[src/rtl/lcd_capture_if.sv]
// Panel bus and framebuffer write/status bundle for lcd_capture.
//   data/flm/lp/dclk/m : raw panel stream (asynchronous to the capture clock)
//   wr_en/wr_addr/wr_data : framebuffer write port, one byte per strobe
//   synced/frame_done/line_err/m_err : lock and protocol status
// master drives the panel stream, slave is the capture block.
interface lcd_capture_if #(
  parameter int unsigned ADDR_W = 16
);
  logic [3:0]        data;
  logic              flm;
  logic              lp;
  logic              dclk;
  logic              m;
  logic              wr_en;
  logic [ADDR_W-1:0] wr_addr;
  logic [7:0]        wr_data;
  logic              synced;
  logic              frame_done;
  logic              line_err;
  logic              m_err;

  modport master (
    output data, flm, lp, dclk, m,
    input  wr_en, wr_addr, wr_data, synced, frame_done, line_err, m_err
  );

  modport slave (
    input  data, flm, lp, dclk, m,
    output wr_en, wr_addr, wr_data, synced, frame_done, line_err, m_err
  );
endinterface

[src/rtl/lcd_capture.sv]
// Captures a raw 4-bit monochrome LCD panel stream and rebuilds the frame
// as byte writes in framebuffer layout (row * RES_X/8 + byte).
//   clk  : capture clock, at least 3x the panel nibble clock
//   rst  : synchronous active-high reset
//   bus  : lcd_capture_if.slave (panel inputs, write port, status pulses)
module lcd_capture #(
  parameter int unsigned RES_X  = 320,
  parameter int unsigned RES_Y  = 240,
  parameter int unsigned ADDR_W = 16
) (
  input  logic          clk,
  input  logic          rst,
  lcd_capture_if.slave  bus
);
  localparam int unsigned NIBS  = RES_X / 4;
  localparam int unsigned BYTES = RES_X / 8;
  localparam int unsigned NIB_W = $clog2(NIBS + 1);
  localparam int unsigned ROW_W = (RES_Y > 1) ? $clog2(RES_Y) : 1;

  typedef enum logic [1:0] {
    ST_HUNT = 2'd0,
    ST_LINE = 2'd1,
    ST_WAIT = 2'd2
  } state_t;

  // Synchronizer stages, packed as {m, dclk, lp, flm, data}
  logic [7:0] s1;
  logic [7:0] s2;
  logic       lp_h;
  logic       dclk_h;

  state_t            state, state_n;
  logic [ROW_W-1:0]  row, row_n;
  logic [NIB_W-1:0]  nib, nib_n;
  logic [3:0]        lo, lo_n;
  logic              ovf, ovf_n;
  logic              last_m, last_m_n;
  logic              synced_q, synced_n;
  logic              wr_en_q, wr_en_n;
  logic [ADDR_W-1:0] wr_addr_q, wr_addr_n;
  logic [7:0]        wr_data_q, wr_data_n;
  logic              frame_done_q, frame_done_n;
  logic              line_err_q, line_err_n;
  logic              m_err_q, m_err_n;

  logic [3:0]  d_s;
  logic [3:0]  d_swap;
  logic        flm_s, lp_s, dclk_s, m_s;
  logic        lp_fall, lp_rise, dclk_fall;
  logic [31:0] addr_full;

  assign d_s    = s2[3:0];
  assign flm_s  = s2[4];
  assign lp_s   = s2[5];
  assign dclk_s = s2[6];
  assign m_s    = s2[7];

  // Panel bit order: first pixel of a nibble sits on d[3]
  assign d_swap = {d_s[0], d_s[1], d_s[2], d_s[3]};

  assign lp_fall   = lp_h & ~lp_s;
  assign lp_rise   = ~lp_h & lp_s;
  assign dclk_fall = dclk_h & ~dclk_s;

  assign addr_full = 32'(row) * 32'(BYTES) + 32'(nib >> 1);

  // Input synchronizer and edge history
  always_ff @(posedge clk) begin
    if (rst) begin
      s1     <= '0;
      s2     <= '0;
      lp_h   <= 1'b0;
      dclk_h <= 1'b0;
    end else begin
      s1     <= {bus.m, bus.dclk, bus.lp, bus.flm, bus.data};
      s2     <= s1;
      lp_h   <= lp_s;
      dclk_h <= dclk_s;
    end
  end

  // State and output registers
  always_ff @(posedge clk) begin
    if (rst) begin
      state        <= ST_HUNT;
      row          <= '0;
      nib          <= '0;
      lo           <= '0;
      ovf          <= 1'b0;
      last_m       <= 1'b0;
      synced_q     <= 1'b0;
      wr_en_q      <= 1'b0;
      wr_addr_q    <= '0;
      wr_data_q    <= '0;
      frame_done_q <= 1'b0;
      line_err_q   <= 1'b0;
      m_err_q      <= 1'b0;
    end else begin
      state        <= state_n;
      row          <= row_n;
      nib          <= nib_n;
      lo           <= lo_n;
      ovf          <= ovf_n;
      last_m       <= last_m_n;
      synced_q     <= synced_n;
      wr_en_q      <= wr_en_n;
      wr_addr_q    <= wr_addr_n;
      wr_data_q    <= wr_data_n;
      frame_done_q <= frame_done_n;
      line_err_q   <= line_err_n;
      m_err_q      <= m_err_n;
    end
  end

  // Next-state and output logic; lp events take priority over dclk_fall
  always_comb begin
    state_n      = state;
    row_n        = row;
    nib_n        = nib;
    lo_n         = lo;
    ovf_n        = ovf;
    last_m_n     = last_m;
    synced_n     = synced_q;
    wr_en_n      = 1'b0;
    wr_addr_n    = wr_addr_q;
    wr_data_n    = wr_data_q;
    frame_done_n = 1'b0;
    line_err_n   = 1'b0;
    m_err_n      = 1'b0;

    case (state)
      ST_HUNT: begin
        if (lp_fall && flm_s) begin
          row_n    = '0;
          nib_n    = '0;
          ovf_n    = 1'b0;
          last_m_n = m_s;
          synced_n = 1'b1;
          state_n  = ST_LINE;
        end
      end
      ST_LINE: begin
        if (lp_fall || lp_rise) begin
          // Line-end check; an lp_fall here also runs the line-start rules below
          if (nib != NIB_W'(NIBS) || ovf) line_err_n = 1'b1;
          state_n = ST_WAIT;
        end else if (dclk_fall) begin
          if (nib < NIB_W'(NIBS)) begin
            nib_n = nib + NIB_W'(1);
            if (!nib[0]) begin
              lo_n = d_swap;
            end else begin
              wr_en_n   = 1'b1;
              wr_addr_n = ADDR_W'(addr_full);
              wr_data_n = {d_swap, lo};
              if (row == ROW_W'(RES_Y - 1) && (nib >> 1) == NIB_W'(BYTES - 1))
                frame_done_n = 1'b1;
            end
          end else begin
            ovf_n = 1'b1;
          end
        end
      end
      ST_WAIT: begin
      end
      default: state_n = ST_HUNT;
    endcase

    // Line start while locked (from WAIT, or LINE with a missing lp_rise)
    if (lp_fall && state != ST_HUNT) begin
      nib_n = '0;
      ovf_n = 1'b0;
      if (flm_s) begin
        row_n = '0;
        if (m_s == last_m) m_err_n = 1'b1;
        last_m_n = m_s;
        state_n  = ST_LINE;
      end else if (row < ROW_W'(RES_Y - 1)) begin
        row_n   = row + ROW_W'(1);
        state_n = ST_LINE;
      end else begin
        line_err_n = 1'b1;
        synced_n   = 1'b0;
        state_n    = ST_HUNT;
      end
    end
  end

  assign bus.wr_en      = wr_en_q;
  assign bus.wr_addr    = wr_addr_q;
  assign bus.wr_data    = wr_data_q;
  assign bus.synced     = synced_q;
  assign bus.frame_done = frame_done_q;
  assign bus.line_err   = line_err_q;
  assign bus.m_err      = m_err_q;
endmodule
[src/flat_wrapper.sv]
// flat-port wrapper written by rule: the top's interface ports become plain ports
module lcd_capture_flat 
#(
  parameter int unsigned RES_X  = 320,
  parameter int unsigned RES_Y  = 240,
  parameter int unsigned ADDR_W = 16
)
  (clk, rst, bus_data, bus_flm, bus_lp, bus_dclk, bus_m, bus_wr_en, bus_wr_addr, bus_wr_data, bus_synced, bus_frame_done, bus_line_err, bus_m_err);
  lcd_capture_if #(.ADDR_W(ADDR_W)) bus_i ();
  input  logic clk;
  input  logic rst;
  input wire logic [$bits(bus_i.data)-1:0] bus_data;
  input wire logic [$bits(bus_i.flm)-1:0] bus_flm;
  input wire logic [$bits(bus_i.lp)-1:0] bus_lp;
  input wire logic [$bits(bus_i.dclk)-1:0] bus_dclk;
  input wire logic [$bits(bus_i.m)-1:0] bus_m;
  output wire logic [$bits(bus_i.wr_en)-1:0] bus_wr_en;
  output wire logic [$bits(bus_i.wr_addr)-1:0] bus_wr_addr;
  output wire logic [$bits(bus_i.wr_data)-1:0] bus_wr_data;
  output wire logic [$bits(bus_i.synced)-1:0] bus_synced;
  output wire logic [$bits(bus_i.frame_done)-1:0] bus_frame_done;
  output wire logic [$bits(bus_i.line_err)-1:0] bus_line_err;
  output wire logic [$bits(bus_i.m_err)-1:0] bus_m_err;
  assign bus_i.data = bus_data;
  assign bus_i.flm = bus_flm;
  assign bus_i.lp = bus_lp;
  assign bus_i.dclk = bus_dclk;
  assign bus_i.m = bus_m;
  assign bus_wr_en = bus_i.wr_en;
  assign bus_wr_addr = bus_i.wr_addr;
  assign bus_wr_data = bus_i.wr_data;
  assign bus_synced = bus_i.synced;
  assign bus_frame_done = bus_i.frame_done;
  assign bus_line_err = bus_i.line_err;
  assign bus_m_err = bus_i.m_err;
  lcd_capture #(.RES_X(RES_X), .RES_Y(RES_Y), .ADDR_W(ADDR_W)) u_core (.clk(clk), .rst(rst), .bus(bus_i));
endmodule
[config.mk]
export PLATFORM = ihp-sg13g2
export DESIGN_NAME = lcd_capture_flat
export DESIGN_NICKNAME = d
export VERILOG_FILES = /design/src/rtl/lcd_capture_if.sv /design/src/rtl/lcd_capture.sv /design/src/flat_wrapper.sv
export SDC_FILE = /design/constraint.sdc
export NUM_CORES = 1
export LEC_CHECK = 0
export BUFFER_PORTS_ARGS = -buffer_cell sg13g2_buf_2
export CAP_MARGIN = 30
export CORE_UTILIZATION = 35
export CTS_BUF_LIST = sg13g2_buf_16
export DETAILED_ROUTE_END_ITERATION = 16
export PLACE_DENSITY = 0.54
export SYNTH_ARGS = -nofsm -noshare
export SYNTH_HDL_FRONTEND = slang
export SYNTH_SLANG_ARGS = --single-unit
[constraint.sdc]
create_clock -name clk -period 3.7 [get_ports clk]
set_input_delay 0.37 -clock clk [delete_from_list [all_inputs] [get_ports clk]]
set_output_delay 0.37 -clock clk [all_outputs]
set_load 0.01 [all_outputs]
* After elaboration in Yosys (flattened, before gate mapping)
Index checks and enable logic that the tools add are counted. Widths: inputs -> output; s select.
Word-level totals: bits in registers 70, input port bits 10, output and inout port bits 29, word-level logic and storage cells 106
Operators by class: $add $sub $neg 3, $mul 1, $lt $le $gt $ge 2, equal/unequal tests 14, multiplexer cells 39, bitwise gates (word level) 13, reduce and logical (&&, ||, !) cells 17
Operators with widths (count):
- $mux 8 | 5
- $mux 7 | 4
- $mux 1 | 23
- $reduce_and 5->1 | 4
- $add 14x6->15 | 1
- $pmux 7 s2 | 1
- $mul 8x3->11 const B | 1
- $not 1->1 | 10
- $add 8x1->8 const B | 1
- $eq 8x8->1 const B | 1
- $lt 8x8->1 const B | 1
- $mux 2 | 4
- $ne 2x1->1 const B | 4
- $add 7x1->7 const B | 1
- $lt 7x7->1 const B | 1
- $ne 7x7->1 const B | 1
- $eq 6x6->1 const B | 1
- $ne 3x1->1 const B | 2
- $pmux 2 s3 | 1
- $reduce_or 6->1 | 1
- $reduce_or 5->1 | 1
- $ne 2x2->1 const B | 2
- $reduce_bool 2->1 | 2
- $and 1x1->1 | 3
- other kinds (10) | 13

* Longest topological paths before layout
Gate-level depths: netlist of run 1.
depth in word-level cells 8, depth in mapped cells 9, mapped depth without buffers 7

* Worst setup path before layout of run 1
Ideal clock, no wire load.
path type flip-flop to flip-flop, start register u_core.row[0], end register u_core.wr_addr_q[12], in the netlist u_core.bus.wr_addr[12], setup time 121 ps, arrival 1334 ps, required time 3579 ps, setup slack 2244 ps, stages on the path, launching flop included 9, path buffers 1, period minus slack after synthesis 1456 ps, path through dfrbpq_1 buf_8 o21ai_1 a221oi_1 mux2_1 nand4_1 a221oi_1 mux2_1 nand3_1
Between the ends: longest elaborated chain between the ends 2
RTL lines:
- start: declaration | line lcd_capture.sv:33 | logic [ROW_W-1:0] row, row_n;
- start signal: assignment | line lcd_capture.sv:100 | row <= row_n;
- $mul 8x3->11 | line lcd_capture.sv:65 | assign addr_full = 32'(row) * 32'(BYTES) + 32'(nib >> 1);
- $add 14x6->15 | line lcd_capture.sv:65
- end signal: assignment | line lcd_capture.sv:107 | wr_addr_q <= wr_addr_n;
- end: declaration | line lcd_capture.sv:40 | logic [ADDR_W-1:0] wr_addr_q, wr_addr_n;
No other way between the ends. A chain may end at the register's enable or synchronous reset.

==> results.md, run 1 <==
Layout:
- The fraction of layout cells with a size suffix above 1 is roughly a tenth.
- The multi-input combinational cell area is 2990 um2.
- The filler cells instantiated in the layout total between 1000 and 1500.
- The area growth from synthesis to final layout is 24.5%.
- In the layout the commonest cells are sg13g2_dfrbpq_1 (68), sg13g2_tiehi (68), sg13g2_nand2_1 (53).
- The total inserted antenna cells is 0.
- Summing all flip-flop and latch instances after layout gives between 3000 and 4000 um2.
- Cells fill 44.3% of the core in the end.
- In the final design database the tool counted 558 nets.

Place:
- The HPWL after detailed placement is 9000 um.
- During placement, the flow inserted port buffers numbering 36.
- At the end of routability-driven placement, the weighted congestion stood at ~0.47.

Drt:
- The routed wire length on Metal3 is just under 5000 um.
- The detailed-route wire length is 11500 um.
- The residual DRC count is 0.
- In this run the remaining antenna-violating nets after routing total 0.
- Dividing the detail-routed wire length by the instance count gives 20.6 um.
- The first TritonRoute pass finished after 4 iterations.
- The via count is 3117.
- The wire length the detailed router placed on Metal2 is ~6100 um.
- The number of vias per cell is 5.59.
- The initial detailed-routing violation count is 140.
- Summed over all nets, wire length on Metal4 after detailed routing comes to 422 um.

GRT:
- The first-pass GRT wire length is approximately 19000 um.
- The global-route congestion overflow total is 0.
- The overall global routing resource usage is between 5 and 6%.
- Entering global routing, the biggest net connects 17 pins.
- The number of global-route vias before repair is 3108.
- The initial antenna violation count came to 0.

Synthesis:
- After synthesis, the mean cell area works out to between 15 and 20 um2.
- The synthesized instance count is approximately 420.
- Synthesis inferred ~70 register bits.
- The sequential share of the synthesized area is between 50% and 60%.
- The synthesized area is 6650 um2.
- The number of warnings reported in the yosys synthesis log is 1.
- The number of distinct library cells after synthesis is 31.

Hold path:
- The path category of the worst min-delay check is register to register.

Pwr:
- The clock network is responsible for roughly 48% of the overall power.
- The cell-internal power is 1.69 mW.
- Combinational logic burns about 1.4% of the power.
- Summed over all cells, the static leakage comes to 684 nW.
- The share of total power in sequential cells is between 50% and 60%.
- The power density over the cells is 238 nW/um2.
- Summed over all nets, the switching power comes to around 290 uW.
- The worst supply voltage drop on vdd is a little over 4 mV.
- Net switching is approximately 15% of the power.

Worst setup path:
- The highest fanout seen on the critical path is 8.
- The worst setup path category is register to register.
- Data on the critical path is required at its endpoint by between 3 and 4 ns.
- STA classifies the critical path startpoint as a register.
- The arrival time at the worst endpoint is around 2.1 ns.
- The type of destination of the critical path is a register.

Timing:
- The clock arrives with 0.0135 ns of skew.
- The max-fanout violation count is 1.
- The final critical delay including setup and external delays is between 2 and 2.5 ns.
- The number of max-slew violations in the final report is 0.
- For the pin with the worst max-slew slack, the measured transition is 0.683 ns.
- Setup violations remaining at the end of the flow were counted as 0.
- Setup repair after global routing left no endpoint under its margin.
- The total count of hold-check failures in the final report is 0.
- The worst hold-check slack is 0.255 ns.
- The total negative slack for setup checks is 0 ns.
- The achievable frequency is about 500 MHz.
- Headroom to the max-slew limit came out at between 70% and 80%.
- The worst path uses 54.1% of the clock period.

Die:
- The effective utilization at floorplan is a little over a third.
- The row count is 36.
- The placeable core region is ~19000 um2.
- The die covers around 30000 um2.
- The number of tap instances is 0.
- For this design the top-level I/O count stands at 39.
- The die is approximately 170 um tall.
- The width of the die is roughly 170 um.

Clock tree:
- The buffer depth of the longest clock path is 2.
- The TritonCTS clock tree is built.
- The clock slew at the register clock pins of the worst setup and hold paths is around 0.02 ns.
- The post-cts hold buffer count is 0.
- The number of buffers added by the clock tree synthesis step is 17.
- The number of post-CTS setup repair buffers is 0.
- The clock tree root driver cell is sg13g2_buf_16.
- The number of clock sinks is 68.
- The post-cts sizing count is 0.
- CTS built an H-tree with a depth of 4.
- The clock latency on the worst-skew pair is ~0.22 ns.

Status:
- The final reports fail on max-fanout violations.
- The flow ran to the end, but the final reports show violations.

Job:
- The number of maximum-capacitance violations is 0.
## power groups by stage
stage	Combinational [mW]	Clock, mW	Sequential, mW
after floorplan	0.0207	0	1.01
after global placement	0.0274	0	1.02
after detailed placement	0.0277	0	1.02
after CTS	0.0277	0.957	1.01
after global routing	0.0325	0.990	1.01
final	0.0283	0.938	1.01
## critical path, cell delays in order, from the launching register on
cell             delay (ns)
sg13g2_dfrbpq_1        0.25
sg13g2_nand3b_1        0.29
sg13g2_nand2b_1        0.17
sg13g2_a21oi_1         0.15
sg13g2_nand3_1         0.29
sg13g2_buf_1           0.17
sg13g2_buf_1           0.12
sg13g2_buf_1           0.13
sg13g2_nor3_1          0.14
sg13g2_a22oi_1         0.11
sg13g2_nand3_1         0.05
## kinds of logic after synthesis
family,count (synthesis),synth area share [%]
AOI/OAI and AO/OA,82,12.4
xor gates and xnor gates,25,5.46
buffers and inverters,43,4.80
DFF,68,50.1
muxes,3,0.818
other,2,0.218
and+or+nand+nor,201,26.2
## Yosys cell counts
library cell	n	share of area, %
sg13g2_tielo	1	0.11
sg13g2_o21ai_1	25	3.4
sg13g2_xnor2_1	16	3.5
sg13g2_tiehi	1	0.11
sg13g2_buf_8	2	0.71
sg13g2_inv_1	15	1.2
sg13g2_nor3_1	13	1.8
sg13g2_or2_1	8	1.1
sg13g2_and3_1	3	0.57
sg13g2_a21o_1	6	1.1
sg13g2_buf_2	1	0.14
sg13g2_nand2_1	53	5.8
sg13g2_a21oi_1	37	5.0
sg13g2_mux2_1	3	0.82
sg13g2_a22oi_1	5	0.82
sg13g2_and4_1	2	0.44
sg13g2_dfrbpq_1	68	50
sg13g2_xor2_1	9	2.0
sg13g2_buf_1	25	2.7
sg13g2_and3_2	1	0.19
sg13g2_nand3b_1	3	0.57
sg13g2_nor2_1	37	4.0
sg13g2_nor4_1	6	0.98
sg13g2_and2_1	8	1.1
sg13g2_or4_1	3	0.65
sg13g2_nand3_1	15	2.0
sg13g2_nand4_1	8	1.3
sg13g2_nand2b_1	11	1.5
sg13g2_or3_1	2	0.38
sg13g2_a221oi_1	9	2.0
sg13g2_nor2b_1	28	3.8
## final timing paths
path / depth (start not counted) / from / to / slack, ns
worst max register to register: 10 / u_core.s2[4] / u_core.bus.wr_addr[7] / 1.70
worst min register to register: 1 / u_core.s1[3] / u_core.s2[3] / 0.26
worst max-delay path: 10 / u_core.s2[4] / u_core.bus.wr_addr[7] / 1.70
worst min-delay path: 1 / u_core.s1[3] / u_core.s2[3] / 0.26
## state kept, by name, indices dropped and copies added (netlist names)
signal and flops:
u_core.state 2, u_core.nib 7, u_core.bus.line_err 1, u_core.ovf 1, u_core.row 8, u_core.s2 8
u_core.s1 8, u_core.lp_h 1, u_core.bus.frame_done 1, u_core.last_m 1, u_core.bus.synced 1, u_core.bus.m_err 1
u_core.bus.wr_en 1, u_core.bus.wr_data 8, u_core.bus.wr_addr 14, u_core.lo 4, u_core.dclk_h 1
## area by class of cell
type / count / area share [%]
timing repair buffer: 65 / 6.49
tie: 70 / 6.13
multi-input combinational: 311 / 36.1
sequential: 68 / 40.2
clock buffer: 17 / 9.31
clock inverter: 12 / 0.789
inverter: 15 / 0.986
## per-stage QoR
stage,setup slack (ns),cell area (um2),std cells,total power [mW]
after global routing,1.44,8280,558,2.03
after floorplan,2.24,7150,492,1.04
after CTS,1.66,8280,558,1.99
after detailed placement,1.67,7440,529,1.04
final,1.70,8280,558,1.97
after global placement,1.76,7440,529,1.04
## per-layer routing
layer / global-route usage (%) / up-vias / part of all wire, %
Metal1: - / 1693 / -
Metal2: 13.7 / 1347 / 53
Metal3: 8.67 / 75 / 43
Metal4: 0.286 / 2 / 3.7
Metal5: 0 / - / 0.25
(Power assumes the default switching activity.)
==> run 2, diff against run 1 <==
- ABC_AREA: not set -> 1
- PLACE_DENSITY: 0.54 -> 0.56
- clock period: 3.7 -> 1.7 ns (I/O delays scaled with it)
==> results.md, run 2 <==
Synthesis:
- Sorting the synthesized cells by area gives the leading types as sg13g2_dfrbpq_1 (55%), sg13g2_a21oi_1 (5.8%), sg13g2_o21ai_1 (4.9%), sg13g2_inv_1 (4.3%), sg13g2_nand2_1 (4.3%).
- The synthesized instance count came to 383 (-9.7%).
- The most common cell in the synthesized netlist is sg13g2_dfrbpq_1.
- The top cell type by total area after synthesis is sg13g2_dfrbpq_1.
- The synthesized area per cell is 15.8 um2 (+0.92%).
- The number of warnings reported in the yosys synthesis log is 1 (unchanged).
- The flip-flop and latch count after synthesis is 68 (unchanged).
- The fraction of synthesized cell area taken by the top area cell type came to 54.9% (+4.9 points).
- After synthesis, the most frequently instantiated cells are sg13g2_dfrbpq_1 (68), sg13g2_inv_1 (48), sg13g2_a21oi_1 (39), sg13g2_nand2_1 (36), sg13g2_nor2_1 (36).
- The synthesized area came to 6060 um2 (-8.8%).
- The sequential share of the synthesized area is 54.9% (+4.9 points).
- The number of distinct library cells after synthesis is 26 (-16%).
- The dominant synthesized flop cell is sg13g2_dfrbpq_1.

Hold path:
- The path category of the worst min-delay check is input port to register.
- The number of cells traversed by the worst hold path was 2 (+1).

Clock tree:
- The TritonCTS clock tree is built.
- The clock tree root driver cell is sg13g2_buf_16.
- The number of buffers added by the clock tree synthesis step is 17 (unchanged).
- The post-cts hold buffer count is 0 (unchanged).
- The number of clock sinks is 68 (unchanged).
- The total number of H-tree levels came to 4 (unchanged).
- The clock latency on the worst-skew pair is 0.22 ns (about the same).
- The post-cts sizing count is 0 (unchanged).
- The clock slew at the register clock pins of the worst setup and hold paths was 0.02 ns (about the same).
- The buffer depth of the longest clock path is 2 (unchanged).
- The number of post-CTS setup repair buffers is 0 (unchanged).

Layout:
- Relative to the synthesized area, the layout overhead comes to 27.7%.
- The total of fill cells in the finished design is 1032 (-12%).
- Leaving out fill and tap cells, the most frequent cells in the layout are sg13g2_dfrbpq_1 (68), sg13g2_tiehi (68), sg13g2_inv_1 (60).
- The multi-input combinational cell area is 2310 um2 (-23%).
- The total inserted antenna cells is 0 (unchanged).
- The layout net count was 522 (-6.5%).
- The area taken by flip-flops and latches is 3330 um2 (unchanged).
- The fraction of layout cells with a size suffix above 1 was 14.6% (+4.9 points).
- The flip-flop count of the largest register, all copies and words added came to 14 (unchanged).

Pwr:
- The switching fraction of total power is 15.3% (+0.72 points).
- The cell-internal power came to 3.72 mW (+120%).
- The leakage power was 606 nW (-11%).
- The worst supply voltage drop on vdd is 21.2 mV (+420%).
- The net switching component of the power is 670 uW (+130%).
- The power density over the cells is 566 nW/um2 (+140%).
- The share of power burned in the clock network is 46.4% (-1.1 points).
- The total power draw came to 4.39 mW (+120%).
- The part of the total power dissipated in combinational logic is 3.0% (+1.6 points).
- The share of total power in sequential cells was 50.6% (-0.5 points).

Drt:
- The initial detailed-routing violation count was 127 (-9.3%).
- The count of TritonRoute iterations in the first routing pass came to 4 (unchanged).
- The via count is 2587 (-17%).
- The residual DRC count came to 0 (unchanged).
- The detailed-route wire length came to 9650 um (-16%).
- The routed length per instance was 18.5 um (-10%).
- The number of vias per cell was 4.96 (-11%).
- The residual antenna-violating net count after detailed routing is 0 (unchanged).

Timing:
- The achievable frequency is 672 MHz (+34%).
- The number of max-slew violations in the final report was 0 (unchanged).
- Setup repair after global routing left no endpoint under its margin.
- The worst slew margin relative to its limit is 90.6% (+18 points).
- The clock skew after layout is 0.0102 ns (-0.00325 ns).
- The transition at the pin with the smallest max-transition slack came to 0.236 ns (-0.448 ns).
- The total count of hold-check failures in the final report is 0 (unchanged).
- The final critical-path setup slack was 0.213 ns (-1.49 ns).
- The period utilization is 87.5% (+33 points).
- The final critical delay including setup and external delays was 1.49 ns (-0.513 ns).
- The total of endpoints with negative setup slack in the final report is 0 (unchanged).
- The max-fanout violation count is 1 (unchanged).
- The total negative slack for setup checks is 0 ns (unchanged).

Worst setup path:
- The arrival time at the worst endpoint is 1.57 ns (-0.52 ns).
- The data required time of the critical path is 1.78 ns (-2.01 ns).
- The type of origin of the critical path is a register.
- The critical path in this run is classified as register to register.
- The highest fanout seen on the critical path is 7 (-1).
- The depth of the most critical reg-to-reg path is 12 (+2).
- STA classifies the critical path endpoint as a register.

Die:
- The row count is 34 (-5.6%).
- The number of tap instances is 0 (unchanged).
- The die footprint is 27800 um2 (-7.1%).
- The width of the die came to 167 um (-3.6%).
- The I/O pin count is 39 (unchanged).
- The die extent in y is 167 um (-3.6%).
- The placeable core region was 16800 um2 (-9.8%).
- The effective utilization at floorplan is 36.0% (+0.40 points).

GRT:
- The number of global-route vias before repair was 2691 (-13%).
- The maximum number of pins on one net before global-route repair is 17 (unchanged).
- The first-pass GRT wire length is 15700 um (-17%).
- The global-route congestion overflow total is 0 (unchanged).
- The initial antenna violation count was 0 (unchanged).
- The overall global routing resource usage is 5.02% (-0.50 points).

Place:
- The placer congestion estimate is 0.474 (+1.8%).
- The HPWL after detailed placement was 7530 um (-16%).
- The number of buffers added on ports is 36 (unchanged).
- The worst-case setup slack after placement is 0.212 ns (-1.46 ns).

Status:
- The run finished, with violations left.
- The checks that failed: max-fanout violations.

Job:
- The number of maximum-capacitance violations is 0 (unchanged).
run 2: layer usage:
metal   vias to the layer above  GRT usage [%]  routed length, um
Metal1                     1486              -                  -
Metal2                     1078           11.6               4880
Metal3                       21           8.73               4680
Metal4                        2              0                 81
Metal5                        -              0                  4
run 2: per-stage QoR:
stage,utilization [%],instance area (um2),instances,hold WS [ns]
6_report,46.0,7750,522,0.104
2_1_floorplan,-,6560,451,0.246
5_1_grt,46.0,7750,522,0.0689
3_3_place_gp,41.0,6910,493,0.248
4_1_cts,46.0,7750,522,0.0928
3_5_place_dp,41.0,6910,493,0.249
run 2: worst paths after layout:
| kind | end | start | slack (ns) |
|---|---|---|---|
| setup / recovery | u_core.bus.wr_addr[12] | u_core.row[2] | 0.21 |
| hold reg to reg | u_core.s2[0] | u_core.s1[0] | 0.25 |
| hold / removal | u_core.s1[2] | bus_data[2] | 0.10 |
| setup reg to reg | u_core.bus.wr_addr[12] | u_core.row[2] | 0.21 |
run 2: kinds of logic after synthesis:
kind of cell           count (synthesis)  share of synthesized area [%]
AO/OA/AOI/OAI                         77                           11.8
buffers and inverters                 63                           6.70
XOR/XNOR                              21                           5.03
AND/OR/NAND/NOR                      152                           21.3
other                                  2                          0.239
flip-flops                            68                           54.9
run 2: layout make-up:
class | instances | area share, %
multi-input cells | 250 | 29.8
repair buffers | 55 | 6.23
tie cells | 70 | 6.56
clock inverters | 12 | 0.843
inverters | 50 | 3.56
clock buffers | 17 | 9.96
flip-flops and latches | 68 | 43.0
run 2: power groups by stage:
| stage | Combinational, mW | Clock [mW] | Sequential, mW |
|---|---|---|---|
| floorplan | 0.100 | 0 | 2.24 |
| global placement | 0.128 | 0 | 2.24 |
| detailed placement | 0.129 | 0 | 2.24 |
| CTS | 0.129 | 2.08 | 2.22 |
| global route | 0.149 | 2.15 | 2.22 |
| finish | 0.130 | 2.04 | 2.22 |
run 2: critical path, stage by stage (launching register included):
cell and delay [ns]:
sg13g2_dfrbpq_1 0.26, sg13g2_nand2_2 0.10, sg13g2_o21ai_1 0.15, sg13g2_nand2_1 0.09, sg13g2_nand2_2 0.06, sg13g2_nand2_2 0.06
sg13g2_o21ai_1 0.17, sg13g2_xor2_1 0.20, sg13g2_nand2_2 0.09, sg13g2_nand2_2 0.04, sg13g2_nand2_2 0.06, sg13g2_nand2_2 0.04
sg13g2_a21oi_2 0.04
==> run 3, diff against run 2 <==
- PLACE_DENSITY: 0.56 -> 0.54
- clock period: 1.7 -> 1.54 ns (I/O delays scaled with it)
==> results.md, run 3 (synthesis results as in run 2) <==
Clock tree:
- Clock tree synthesis selected as its root buffer the cell sg13g2_buf_16.
- The buffer depth of the longest clock path came to 2 (unchanged).
- The number of clock sinks is 68 (unchanged).
- The TritonCTS clock tree is built.
- The clock latency on the worst-skew pair came to 0.21 ns (about the same).
- The clock slew at the register clock pins of the worst setup and hold paths was 0.02 ns (about the same).
- The total number of H-tree levels was 4 (unchanged).
- The number of buffers added by the clock tree synthesis step came to 17 (unchanged).

Timing:
- The achievable frequency is 725 MHz (+7.9%).
- The total count of hold-check failures in the final report came to 0 (unchanged).
- The total negative slack for setup checks came to 0 ns (unchanged).
- The max-fanout violation count is 1 (unchanged).
- The period utilization is 89.5% (+2.0 points).
- The number of max-slew violations in the final report is 0 (unchanged).
- The final critical-path setup slack is 0.161 ns (-0.0511 ns).
- The total of endpoints with negative setup slack in the final report is 0 (unchanged).
- The clock skew after layout is 0.00790 ns (-0.00235 ns).
- The final critical delay including setup and external delays is 1.38 ns (-0.109 ns).
- The worst slew margin relative to its limit is 92.6% (+2.0 points).
- The worst hold-check slack is 0.0921 ns (-0.0114 ns).
- The transition at the pin with the smallest max-transition slack is 0.186 ns (-0.0500 ns).
- Setup repair after global routing left no endpoint under its margin.

Drt:
- The wire length the detailed router placed on Metal2 came to 4960 um (+1.7%).
- The via count is 2636 (+1.9%).
- The total Metal4 wirelength after detailed routing is 121 um (+49%).
- The routed length per instance is 18.0 um (-2.5%).
- The residual antenna-violating net count after detailed routing is 0 (unchanged).
- The number of vias per cell is 4.95 (about the same).
- The count of TritonRoute iterations in the first routing pass is 4 (unchanged).
- The residual DRC count is 0 (unchanged).
- The initial detailed-routing violation count is 96 (-24%).
- The detailed-route wire length is 9580 um (-0.66%).
- The routed wire length on Metal3 is 4500 um (-3.9%).

Pwr:
- The power density over the cells is 620 nW/um2 (+9.5%).
- The leakage power is 597 nW (-1.4%).
- The worst supply voltage drop on vdd is 5.50 mV (-74%).

Layout:
- The final core area utilization is 46.4% (+0.38 points).
- The layout net count is 532 (+1.9%).
- The total inserted antenna cells is 0 (unchanged).
- The most frequent standard cell in the layout excluding fill and tap cells is sg13g2_tiehi.
- The final instance count without filler cells is 532 (+1.9%).
- The fraction of layout cells with a size suffix above 1 is 14.8% (+0.29 points).
- In the layout the commonest cells are sg13g2_tiehi (68), sg13g2_dfrbpq_1 (65), sg13g2_inv_1 (60).
- The area growth from synthesis to final layout is 28.8%.
- The flip-flop count of the largest register, all copies and words added was 14 (unchanged).

Place:
- The number of buffers added on ports is 36 (unchanged).
- The placer congestion estimate is 0.480 (+1.2%).
- The count of placed standard cells including taps is 500 (+1.4%).
- The worst-case setup slack after placement is 0.0457 ns (-0.166 ns).
- The HPWL after detailed placement is 7490 um (-0.43%).

Worst setup path:
- The slowest stage of the critical path belongs to the cell sg13g2_dfrbpq_1.
- Walking the worst path, the cells encountered are nand2_2 -> o21ai_1 -> a21oi_1 -> nor2_2 -> nand2_2 -> nor2_2 -> nand2_1 -> nor2_2 -> nand2_2 -> nand2_2 -> nand2_2 -> nand2_2 -> a21oi_2.
- The critical path in this run is classified as register to register.
- The depth of the most critical reg-to-reg path came to 13 (+1).
- The type of origin of the critical path is a register.
- The critical path launch point is u_core.nib[4].
- The destination of the worst register-to-register timing path is u_core.bus.wr_addr[12].
- The most critical setup path has its endpoint at u_core.bus.wr_addr[12].
- The reg2reg setup slack came to 0.16 ns (-0.05 ns).
- The arrival time at the worst endpoint is 1.47 ns (-0.10 ns).
- The critical path's largest stage delay was 0.21 ns (-0.05 ns).
- By instance count, the cell type seen most on the critical path is sg13g2_nand2_2.
- The highest fanout seen on the critical path is 4 (-3).
- The worst setup path is captured at a register.
- The launch instance of the worst register-to-register path is u_core.nib[4].
- The data required time of the critical path was 1.63 ns (-0.15 ns).

Die:
- The die footprint came to 27800 um2 (unchanged).
- The number of tap instances is 0 (unchanged).
- The effective utilization at floorplan is 36.0% (unchanged).
- The die extent in y is 167 um (unchanged).
- The I/O pin count is 39 (unchanged).
- The row count is 34 (unchanged).
- The width of the die is 167 um (unchanged).
- The placeable core region is 16800 um2 (unchanged).

Status:
- The run finished, with violations left.
- The checks that failed: max-fanout violations.

Job:
- The number of maximum-capacitance violations is 0 (unchanged).

GRT:
- The first-pass GRT wire length is 16100 um (+2.8%).
- The maximum number of pins on one net before global-route repair came to 17 (unchanged).
- The initial antenna violation count is 0 (unchanged).
- The global-route congestion overflow total came to 0 (unchanged).
- The overall global routing resource usage is 5.03% (+0.018 points).
- The number of global-route vias before repair is 2859 (+6.2%).

Hold path:
- The min-delay analysis places its worst path in the category input port to register.
-- run 3: cell types whose count changed in the layout (fill, tap and decap cells not counted), sizes merged --
cell	previous run	this run
buf	72	82
-- run 3: power breakdown --
group          switching (mW)  internal (mW)
clock                   0.628           1.61
sequential             0.0120           2.44
combinational          0.0971         0.0508
-- run 3: timing repair --
item	CTS	global route
hold buffers	0	0
endpoints found under the setup margin	0	5
gates resized for setup	0	4
setup buffers	0	3
-- run 3: worst min path at each step --
stage	start	endpoint	slack [ns]	cells after the start
final	bus_data[0]	u_core.s1[0]	0.09	2
after global routing	bus_data[2]	u_core.s1[2]	0.06	2
after CTS	bus_m	u_core.s1[7]	0.08	2
after detailed placement	u_core.s1[4]	u_core.s2[4]	0.25	1
after global placement	u_core.s1[4]	u_core.s2[4]	0.25	1
after floorplan	bus_data[0]	u_core.s1[0]	0.24	1
-- run 3: area by class of cell --
class                   count  area [um2]
clock inverters            12        65.3
inverters                  50         276
multi-input cells         250        2310
tie cells                  70         508
clock buffers              17         771
fillers                  1044        9030
flip-flops and latches     68        3340
repair buffers             65         541
-- run 3: metrics by stage --
step	cell area [um2]	power, mW
after CTS	7780	4.89
after floorplan	6560	2.58
after global placement	6940	2.61
final	7810	4.84
after detailed placement	6940	2.62
after global routing	7810	4.98
-- run 3: layer usage --
layer	GRT usage (%)	share of wire [%]
Metal5	0	0
Metal3	8.57	47
Metal4	0	1.3
Metal2	11.9	52
-- run 3: critical path, delay by kind of cell, from the launching register on --
family,cells,cell delay [ns]
compound gates,3,0.33
simple gates,10,0.72
flops,1,0.21
